===== src/rtl/phased_pkg.sv =====
// Shared types and defaults for the phased-array transmit path.
// Used by the burst generator and by the delay-line top.
package phased_pkg;

    typedef enum logic [1:0] {
        IDLE,
        BURST,
        DRAIN,
        GAP
    } burst_state_t;

    localparam int DEF_HALF_PERIOD = 625;
    localparam int DEF_FLUSH_CLKS  = 8501;
    localparam int SEL_W           = 4;

endpackage


===== src/rtl/tx_burst_gen.sv =====
// Square-wave carrier burst generator for the phased delay chain.
// It also gates the beam-select code so that it changes only while the chain is empty.
module tx_burst_gen
    import phased_pkg::*;
#(
    parameter int HALF_PERIOD = phased_pkg::DEF_HALF_PERIOD,
    parameter int FLUSH_CLKS  = phased_pkg::DEF_FLUSH_CLKS,
    parameter int SEL_W       = phased_pkg::SEL_W
) (
    input  logic             clk,
    input  logic             rst_n,
    input  logic             start,
    input  logic             cont,
    input  logic [7:0]       n_cycles,
    input  logic [15:0]      gap_cycles,
    input  logic [SEL_W-1:0] sel_in,
    output logic             drive,
    output logic [SEL_W-1:0] sel_out,
    output logic             busy,
    output logic             sync,
    output logic             done
);

    localparam int HW = (HALF_PERIOD > 1) ? $clog2(HALF_PERIOD) : 1;
    localparam int FW = $clog2(FLUSH_CLKS + 1);
    localparam int GW = 16 + $clog2(2 * HALF_PERIOD);
    localparam int CW = (FW > GW) ? FW : GW;

    localparam logic [HW-1:0] HCNT_LAST = HW'(HALF_PERIOD - 1);
    localparam logic [CW-1:0] FLUSH_LD  = CW'(FLUSH_CLKS - 1);
    localparam logic [CW-1:0] GAP_MUL   = CW'(2 * HALF_PERIOD);

    burst_state_t    state;
    logic [HW-1:0]   hcnt;
    logic [8:0]      hp;
    logic [8:0]      hp_inc;
    logic [7:0]      n_lat;
    logic [15:0]     gap_lat;
    logic [CW-1:0]   cnt;
    logic [CW-1:0]   gap_load;

    assign hp_inc   = hp + 9'd1;
    // Shared down-counter is loaded with length-1 so it ends on zero.
    assign gap_load = CW'(gap_lat) * GAP_MUL - CW'(1);

    always_ff @(posedge clk) begin
        if (!rst_n) begin
            state   <= IDLE;
            hcnt    <= '0;
            hp      <= '0;
            n_lat   <= '0;
            gap_lat <= '0;
            cnt     <= '0;
            drive   <= 1'b0;
            sel_out <= '0;
            busy    <= 1'b0;
            sync    <= 1'b0;
            done    <= 1'b0;
        end else begin
            sync <= 1'b0;
            done <= 1'b0;
            unique case (state)
                IDLE: begin
                    sel_out <= sel_in;
                    drive   <= 1'b0;
                    busy    <= 1'b0;
                    if ((start | cont) && n_cycles != 8'd0) begin
                        state   <= BURST;
                        n_lat   <= n_cycles;
                        gap_lat <= gap_cycles;
                        hcnt    <= '0;
                        hp      <= '0;
                        cnt     <= '0;
                        drive   <= 1'b1;
                        busy    <= 1'b1;
                        sync    <= 1'b1;
                    end
                end
                BURST: begin
                    if (hcnt == HCNT_LAST) begin
                        hcnt <= '0;
                        hp   <= hp_inc;
                        if (hp_inc == {n_lat, 1'b0}) begin
                            state <= DRAIN;
                            drive <= 1'b0;
                            cnt   <= FLUSH_LD;
                        end else begin
                            drive <= ~drive;
                        end
                    end else begin
                        hcnt <= hcnt + HW'(1);
                    end
                end
                DRAIN: begin
                    drive <= 1'b0;
                    if (cnt == '0) begin
                        done <= 1'b1;
                        if (cont && gap_lat != 16'd0) begin
                            state <= GAP;
                            cnt   <= gap_load;
                        end else begin
                            state <= IDLE;
                            busy  <= 1'b0;
                        end
                    end else begin
                        cnt <= cnt - CW'(1);
                    end
                end
                GAP: begin
                    drive <= 1'b0;
                    if (cnt == '0) begin
                        state <= IDLE;
                        busy  <= 1'b0;
                    end else begin
                        cnt <= cnt - CW'(1);
                    end
                end
                default: state <= IDLE;
            endcase
        end
    end

endmodule


===== config.mk =====
export PLATFORM = asap7
export DESIGN_NAME = tx_burst_gen
export DESIGN_NICKNAME = d
export VERILOG_FILES = /design/src/rtl/phased_pkg.sv /design/src/rtl/tx_burst_gen.sv
export SDC_FILE = /design/constraint.sdc
export NUM_CORES = 1
export LEC_CHECK = 0
export ABC_AREA = 1
export CORE_MARGIN = 2.5
export CORE_UTILIZATION = 59
export CORNER = TC
export CTS_CLUSTER_DIAMETER = 50
export DETAILED_ROUTE_END_ITERATION = 16
export DONT_BUFFER_PORTS = 1
export PLACE_DENSITY = 0.86
export SYNTH_ARGS = -nofsm -noshare
export SYNTH_HDL_FRONTEND = slang
export SYNTH_SLANG_ARGS = --single-unit

===== constraint.sdc =====
# times in ps, capacitances in fF
create_clock -name clk -period 925 [get_ports clk]
set_clock_uncertainty 10 [all_clocks]
set_input_delay 185 -clock clk [delete_from_list [all_inputs] [get_ports clk]]
set_output_delay 185 -clock clk [all_outputs]
set_load 2 [all_outputs]

==> flow_summary.toml, run 1 <==
[logic_synthesis]
synth_cell_type_count = 37
syn_nets = 1089
netlist_instances = 1022
ys_ff_latch = 80
ys_warn_count = 1
synth-seq-area-share_pct = 19.26
synth_area_per_cell_um2 = 0.1185
synth_area_um2 = 121.1

[outcome]
status = "finished clean"

[clocking]
cts_max_level = 3
clockBufferDepth = 2
clk_pin_slew_ps = 33
ctsResizeCount = 0
clockRootBuffer = "BUFx4"
cts.sinks = 80
cts_tree = "built"
cts_setup_buffers = 0
clkLatencyLatePin_ps = 68
holdBufCountCts = 0
numCtsBuffers = 9

[final_layout]
final_common_cell = "INVx1"
area_delta_synth_final_pct = 1.926
fin_nets = 1068
fin_cells = 1110
fin_util_pct = 61.67
final_cell_mix = "168 x INVx1, 113 x NAND2x1, 111 x OAI21x1"
drive_above_1_share_pct = 25.45
antenna_cells = 0

[timing]
timing.fmax_mhz = 1162
worst_slack_ps = 64.18
finalHoldViolations = 0
rsz0062_at_grt = "no"
slew-limit-headroom_pct = 26.92
fin_crit_sh_pct = 93.06
worst_pin_slew_ps = 233.9
finalSetupViolations = 0
drv_slew = 0
period_minus_slack_ps = 860.8
setup_tns_ps = 0

[route]
routed_wirelength_um = 1988
viasPerCell = 6.963
wl_per_cell_um = 1.791
drtPass1Iterations = 4
route.detailed.drc = 0
drt_iter0_drc = 166
ant_nets = 0
vias = 7729

[floorplan]
dieArea_um2 = 373.5
die-height_um = 19.33
row_count = 52
initial_utilization_pct = 60.50
coreArea_um2 = 200.2
fp.dieW_um = 19.33
ios = 40

[worst_setup_path]
critPathMaxStageDelay_ps = 128
slowest_stage = "FAx1"
cp-end-kind = "register"
reg2reg_slack_ps = 64
start_kind = "register"
r2r_start = "gap_lat[3]"
cp_max_fo = 23
worstReg2RegEnd = "cnt[19]"
rr_worst_depth = 17
critPathKind = "reg2reg"
worstPathRequired_ps = 966
crit_arrival_ps = 902
crit_chain = "FAx1 > OAI21x1 > XOR2x2 > FAx1 > FAx1 > OR3x1 > NOR2x1 > OAI21x1 > AOI21x1 > NAND2x2 > NOR3x1 > AOI21x1 > INVx2 > NAND2x2 > NAND2x2 > OAI21x1 > AOI21x1"

[worst_hold_path]
hp-start = "hcnt[5]"
min_path_type = "reg2reg"
hold-path-endpoint = "hcnt[5]"
holdPathStages = 2

[global_routing]
grt_max_degree = 54
grt_pass1_vias = 7374
grt-ovfl-total = 0
grt_pass1_wl_um = 3332
track_usage_pct = 6.661

[placed_design]
dpl.hpwl_um = 1620
dp_cells = 1094
pre_cts_slack_ps = 71.28
port_buffers = 0
place_congestion = 0.5558

[run]
maxCapViolCount = 0
[state kept, by name, indices dropped and copies added, names as in the netlist, 2 cells and up]
name / cells
n_lat: 8
state: 2
cnt: 27
hcnt: 10
sel_out: 4
gap_lat: 16
hp: 9
[Yosys cell counts]
master | number | area share (%)
XOR2x1 | 1 | 0.14
BUFx12f | 2 | 0.43
OA211x2 | 29 | 2.8
OAI22x1 | 3 | 0.36
OR5x1 | 2 | 0.19
AND2x2 | 48 | 3.5
INVx3 | 1 | 0.060
NAND3x1 | 11 | 1.5
XNOR2x2 | 12 | 1.6
OAI21x1 | 111 | 11
OR3x1 | 22 | 1.6
XOR2x2 | 110 | 15
AOI21x1 | 52 | 5.0
BUFx6f | 4 | 0.48
INVx2 | 4 | 0.19
DFFHQNx1 | 80 | 19
AND3x1 | 22 | 1.6
BUFx4f | 2 | 0.19
FAx1 | 35 | 5.9
NAND3x2 | 1 | 0.24
NAND2x1 | 113 | 8.2
BUFx5 | 1 | 0.096
NOR2x2 | 5 | 0.60
AOI211x1 | 1 | 0.14
NAND2x2 | 9 | 1.1
AND4x1 | 4 | 0.34
AO32x1 | 10 | 0.96
AO21x1 | 28 | 2.0
INVx1 | 168 | 6.1
NOR2x1 | 73 | 5.3
MAJx2 | 2 | 0.22
OR2x2 | 2 | 0.14
NOR3x1 | 11 | 1.5
BUFx2 | 25 | 1.5
AND5x1 | 3 | 0.29
NOR3x2 | 1 | 0.24
OA21x2 | 14 | 1.2
[layout make-up]
cell class	instances	area (um2)
clock buffer	10	1.356
clock inverter	6	1.050
fill	1002	76.72
inverter	173	7.655
multi-input combinational	735	86.84
sequential	80	23.33
tap	104	3.033
timing repair buffer	2	0.1750
[layer usage]
layer	track usage, %	routed length [um]
M7	0	0
M6	0	0
M5	1.470	43
M4	1.905	195
M3	14.17	1011
M2	14.53	738
[worst max-delay path by stage]
stage                     startpoint       to  cells after the start
after floorplan           gap_lat[3]  cnt[16]                     17
after CTS                 gap_lat[3]   cnt[6]                     17
after global placement    gap_lat[3]   cnt[4]                     17
final                     gap_lat[3]  cnt[19]                     17
after detailed placement  gap_lat[3]   cnt[4]                     17
after global routing      gap_lat[3]   cnt[0]                     17
[worst max-delay path: cells and delay by family (launching register included)]
kind,cells,cell delay [ps]
DFF,1,95
and+or+nand+nor,6,183
xor gates and xnor gates,1,45
buffers and inverters,1,16
AOI/OAI and AO/OA,6,144
adders and majority gates,3,343
[metrics by stage]
stage / instance area (um2) / hold WS [ps]
4_1_cts: 123.4 / 56.38
2_1_floorplan: 121.1 / 52.27
3_3_place_gp: 121.0 / 53.86
3_5_place_dp: 121.0 / 56.89
5_1_grt: 123.4 / 57.98
6_report: 123.4 / 55.67
[logic make-up (layout without fill, tap and decap cells)]
group / after synthesis / in the layout / share of synthesized area [%]
simple gates: 327 / 327 / 26.13
compound gates: 248 / 248 / 23.16
buf+inv: 207 / 191 / 9.030
xor+xnor: 123 / 123 / 16.30
flops: 80 / 80 / 19.26
fa+ha+maj: 37 / 37 / 6.116
Power of run 1 is left out: the tool's default activity adds up to more than one toggle a clock period on the data nets, which glitch-free logic cannot reach.
==> run 2: changes to the inputs <==
--- a/config.mk
+++ b/config.mk
@@ -12,7 +12,8 @@
 export CTS_CLUSTER_DIAMETER = 50
 export DETAILED_ROUTE_END_ITERATION = 16
 export DONT_BUFFER_PORTS = 1
-export PLACE_DENSITY = 0.86
+export PLACE_DENSITY = 0.89
+export REMOVE_ABC_BUFFERS = 1
 export SYNTH_ARGS = -nofsm -noshare
 export SYNTH_HDL_FRONTEND = slang
 export SYNTH_SLANG_ARGS = --single-unit
==> constraint.sdc (replaced) <==
# times in ps, capacitances in fF
create_clock -name clk -period 770 [get_ports clk]
set_clock_uncertainty 10 [all_clocks]
set_input_delay 154 -clock clk [delete_from_list [all_inputs] [get_ports clk]]
set_output_delay 154 -clock clk [all_outputs]
set_load 2 [all_outputs]
==> flow_summary.toml, run 2 (synthesized netlist as in run 1, its figures left out) <==
[timing]
setup_tns_ps = 0
finalSetupViolations = 0
worst_pin_slew_ps = 234.5
drv_slew = 0
finalHoldViolations = 0
timing.fmax_mhz = 1339
period_minus_slack_ps = 746.9
fin_crit_sh_pct = 97.00
slew-limit-headroom_pct = 26.72

[placed_design]
place_congestion = 0.5682
dpl.hpwl_um = 1637
port_buffers = 0
place_area_um2 = 122.0

[floorplan]
coreArea_um2 = 200.2
dieArea_um2 = 373.5
die-height_um = 19.33
initial_utilization_pct = 60.50
ios = 40
fp.dieW_um = 19.33
row_count = 52

[clocking]
holdBufCountCts = 0
clk_pin_slew_ps = 28
clockRootBuffer = "BUFx4"
clockBufferDepth = 2
numCtsBuffers = 9
clkLatencyLatePin_ps = 67
cts_max_level = 3
cts.sinks = 80
cts_tree = "built"

[route]
routed_wirelength_um = 2039
ant_nets = 0
route.detailed.drc = 0
drtPass1Iterations = 4
wl_per_cell_um = 1.812
vias = 7883
drt_iter0_drc = 174
viasPerCell = 7.007

[run]
maxCapViolCount = 0

[final_layout]
largest_reg_flops = 27
final_cell_area_um2 = 124.7
fin_util_pct = 62.29
final_cell_mix = "168 x INVx1, 113 x NAND2x1, 111 x OAI21x1"
top_regs = "cnt x27, gap_lat x16, hcnt x10"
fin_nets = 1084
area_delta_synth_final_pct = 2.950
drive_above_1_share_pct = 26.84
antenna_cells = 0
final_common_cell = "INVx1"
fillers = 924
top_register = "cnt"

[worst_hold_path]
min_path_type = "reg2reg"
hold-path-endpoint = "hcnt[5]"
hp-start = "hcnt[5]"
holdPathStages = 2

[worst_setup_path]
critPathMaxStageDelay_ps = 83
worstReg2RegEnd = "cnt[21]"
worstPathRequired_ps = 820
crit_arrival_ps = 797
cp_max_fo = 23
cp-startpoint = "gap_lat[5]"
crit_chain = "FAx1 > XOR2x2 > FAx1 > XOR2x2 > FAx1 > XOR2x2 > AO21x1 > AOI21x1 > XOR2x1 > INVx2 > NAND2x2 > NOR3x1 > AOI21x1 > INVx2 > NAND2x2 > NAND2x2 > BUFx6f > OAI21x1 > AOI21x1"
r2r_start = "gap_lat[5]"
cp-end-kind = "register"
start_kind = "register"
slowest_stage = "DFFHQNx2"
rr_worst_depth = 19
reg2reg_slack_ps = 23
critPathKind = "reg2reg"

[global_routing]
track_usage_pct = 6.791
grt_max_degree = 54
grt-ovfl-total = 0
grt_pass1_wl_um = 3396
grt_pass1_vias = 7401

[outcome]
status = "finished clean"
run 2: changes by cell type in the layout (fill, tap and decap cells not counted):
cell / change
DFFHQNx2: +3
INVx6: -1
BUFx4f: +1
BUFx3: +14
BUFx6f: +2
DFFHQNx1: -3
CKINVDCx8: -1
run 2: repair_timing:
action                                  CTS  global route
resized for setup                         0             3
setup buffers                             0             6
endpoints found under the setup margin    0            28
hold endpoints to repair                  0             0
run 2: through the flow:
stage               worst slack, ps  hold slack (ps)  cells
floorplan                    -22.46            52.27    988
global placement              25.78            53.71   1104
detailed placement            8.491            54.14   1104
CTS                           2.977            54.13   1119
global route                 -4.128            56.75   1125
finish                        23.10            54.22   1125
run 2: metal layers:
layer | vias up | wire length, um | global-route usage [%]
M1 | 3175 | - | -
M2 | 4299 | 737 | 14.92
M3 | 375 | 1053 | 14.28
M4 | 34 | 200 | 2.000
M5 | 0 | 47 | 1.546
M6 | 0 | 0 | 0
M7 | - | 0 | 0
run 2: worst max-delay path by stage:
| stage | endpoint | cells after the start |
|---|---|---|
| 2_1_floorplan | cnt[16] | 17 |
| 6_report | cnt[21] | 19 |
| 5_1_grt | cnt[26] | 19 |
| 4_1_cts | cnt[11] | 18 |
| 3_5_place_dp | cnt[21] | 18 |
| 3_3_place_gp | cnt[18] | 18 |
run 2: cell type report:
type                            count  area [um2]  area share [%]
Multi-Input combinational cell    735       86.84           69.65
Sequential cell                    80       23.37           18.75
Inverter                          173       7.655           6.140
Tap cell                          104       3.033           2.432
Timing Repair Buffer               18       1.691           1.357
Clock buffer                       11       1.473           1.181
Clock inverter                      4      0.6124          0.4912
run 2: critical path: cells and delay by family (launching register included):
| kind | cells | cell delay [ps] |
|---|---|---|
| AO/OA/AOI/OAI | 5 | 131 |
| flip-flops | 1 | 83 |
| buffers and inverters | 3 | 62 |
| AND/OR/NAND/NOR | 4 | 64 |
| XOR/XNOR | 4 | 182 |
| adder cells (fa/ha/maj) | 3 | 202 |
Power of run 2 is left out for the same reason.
==> run 3: changes to the inputs <==
--- a/config.mk
+++ b/config.mk
@@ -12,7 +12,7 @@
 export CTS_CLUSTER_DIAMETER = 50
 export DETAILED_ROUTE_END_ITERATION = 16
 export DONT_BUFFER_PORTS = 1
-export PLACE_DENSITY = 0.89
+export PLACE_DENSITY = 0.86
 export REMOVE_ABC_BUFFERS = 1
 export SYNTH_ARGS = -nofsm -noshare
 export SYNTH_HDL_FRONTEND = slang
==> constraint.sdc (replaced) <==
# times in ps, capacitances in fF
create_clock -name clk -period 857 [get_ports clk]
set_clock_uncertainty 10 [all_clocks]
set_input_delay 171.4 -clock clk [delete_from_list [all_inputs] [get_ports clk]]
set_output_delay 171.4 -clock clk [all_outputs]
set_load 2 [all_outputs]
==> flow_summary.toml, run 3 (synthesized netlist as in run 1, its figures left out) <==
[clocking]
cts_setup_buffers = 0
ctsResizeCount = 0
holdBufCountCts = 0
cts_max_level = 3
clk_pin_slew_ps = 29
cts_tree = "built"
clkLatencyLatePin_ps = 69
clockRootBuffer = "BUFx4"
cts.sinks = 80
clockBufferDepth = 2
numCtsBuffers = 9

[placed_design]
port_buffers = 0
dpl.hpwl_um = 1612
place_congestion = 0.5598

[timing]
rsz0062_at_grt = "no"
timing.fmax_mhz = 1218
worst_pin_slew_ps = 234.7
fin_crit_sh_pct = 95.82
finalSetupViolations = 0
finalHoldViolations = 0
slew-limit-headroom_pct = 26.66
drv_slew = 0
period_minus_slack_ps = 821.1
setup_tns_ps = 0

[floorplan]
die-height_um = 19.33
fp.dieW_um = 19.33
dieArea_um2 = 373.5
ios = 40
initial_utilization_pct = 60.50
coreArea_um2 = 200.2
row_count = 52

[worst_setup_path]
r2r_start = "gap_lat[7]"
crit_arrival_ps = 863
reg2reg_slack_ps = 36
start_kind = "register"
rr_worst_depth = 17
critPathKind = "reg2reg"
cp-end-kind = "register"
worstReg2RegEnd = "cnt[21]"
worstPathRequired_ps = 898
cp_max_fo = 27

[route]
ant_nets = 0
route.m4.wl_um = 205
drt_iter0_drc = 151
routed_wirelength_um = 2012
vias = 7898
m3_length_um = 1035
wl_m2_um = 727
viasPerCell = 7.077
wl_per_cell_um = 1.803
drtPass1Iterations = 4
route.detailed.drc = 0

[global_routing]
grt_pass1_wl_um = 3361
grt-ovfl-total = 0
grt_pass1_vias = 7473
use_m3_pct = 14.48
grtUsagem2_pct = 14.37
track_usage_pct = 6.678
grt_max_degree = 54
use_m4_pct = 1.811
grt_busiest_layer = "M3"

[final_layout]
antenna_cells = 0
largest_reg_flops = 27
top_register = "cnt"
area_delta_synth_final_pct = 2.685
final_common_cell = "INVx1"
final_cell_mix = "168 x INVx1, 113 x NAND2x1, 111 x OAI21x1"
fillers = 1015
top_regs = "cnt x27, gap_lat x16, hcnt x10"
fin_nets = 1074
drive_above_1_share_pct = 25.89

[run]
maxCapViolCount = 0

[outcome]
status = "finished clean"

[worst_hold_path]
hold-path-endpoint = "hcnt[5]"
holdPathStages = 2
min_path_type = "reg2reg"
hp-start = "hcnt[5]"
==> run 3: cell count changes in the layout (fill, tap and decap cells not counted) <==
cell          change
BUFx3             -8
INVx5             -1
BUFx24            +1
BUFx6f            -2
DFFHQNx2          -3
CKINVDCx6p67      +1
BUFx4f            -1
DFFHQNx1          +3
INVx8             +1
==> run 3: through the flow <==
stage | hold slack [ps] | cell area (um2) | worst slack (ps) | utilization (%) | std cells
after floorplan | 52.27 | 117.8 | 64.54 | - | 988
after global placement | 53.89 | 121.4 | 44.03 | 60.64 | 1098
after detailed placement | 53.83 | 121.4 | 31.10 | 60.64 | 1098
after CTS | 53.44 | 124.2 | 26.73 | 62.04 | 1114
after global routing | 55.85 | 124.4 | 1.636 | 62.13 | 1116
final | 53.62 | 124.4 | 35.85 | 62.13 | 1116
==> run 3: worst max-delay path by stage <==
stage / start / end / slack, ps / cells after the start
after floorplan: gap_lat[3] / cnt[16] / 65 / 17
after global placement: gap_lat[3] / cnt[1] / 44 / 17
after detailed placement: gap_lat[3] / cnt[9] / 31 / 17
after CTS: gap_lat[3] / cnt[10] / 27 / 17
after global routing: gap_lat[7] / cnt[23] / 2 / 17
final: gap_lat[7] / cnt[21] / 36 / 17
==> run 3: area by class of cell <==
| class | instances | area [um2] | area share (%) |
|---|---|---|---|
| inverter | 173 | 7.655 | 6.155 |
| clock inverter | 5 | 1.006 | 0.8090 |
| sequential | 80 | 23.33 | 18.76 |
| timing repair buffer | 8 | 0.6998 | 0.5628 |
| multi-input combinational | 735 | 86.84 | 69.83 |
| clock buffer | 11 | 1.793 | 1.442 |
| tap | 104 | 3.033 | 2.439 |
==> run 3: routing by layer <==
| metal | part of all wire, % | vias up |
|---|---|---|
| M7 | 0 | - |
| M6 | 0 | 0 |
| M5 | 2.2 | 0 |
| M4 | 10 | 30 |
| M3 | 51 | 335 |
| M2 | 36 | 4380 |
| M1 | - | 3153 |
==> run 3: critical path, cell delays in order (launching register included) <==
cell and delay (ps):
DFFHQNx1 102, FAx1 89, XOR2x2 51, FAx1 62, XOR2x2 49, FAx1 66, XOR2x2 49, AO21x1 37
AOI21x1 26, XOR2x1 32, INVx2 15, NAND2x2 17, NOR3x1 18, AOI21x1 30, NOR2x2 23, NOR3x2 69
NAND2x1 23, AOI21x1 16
Power of run 3 is left out for the same reason.
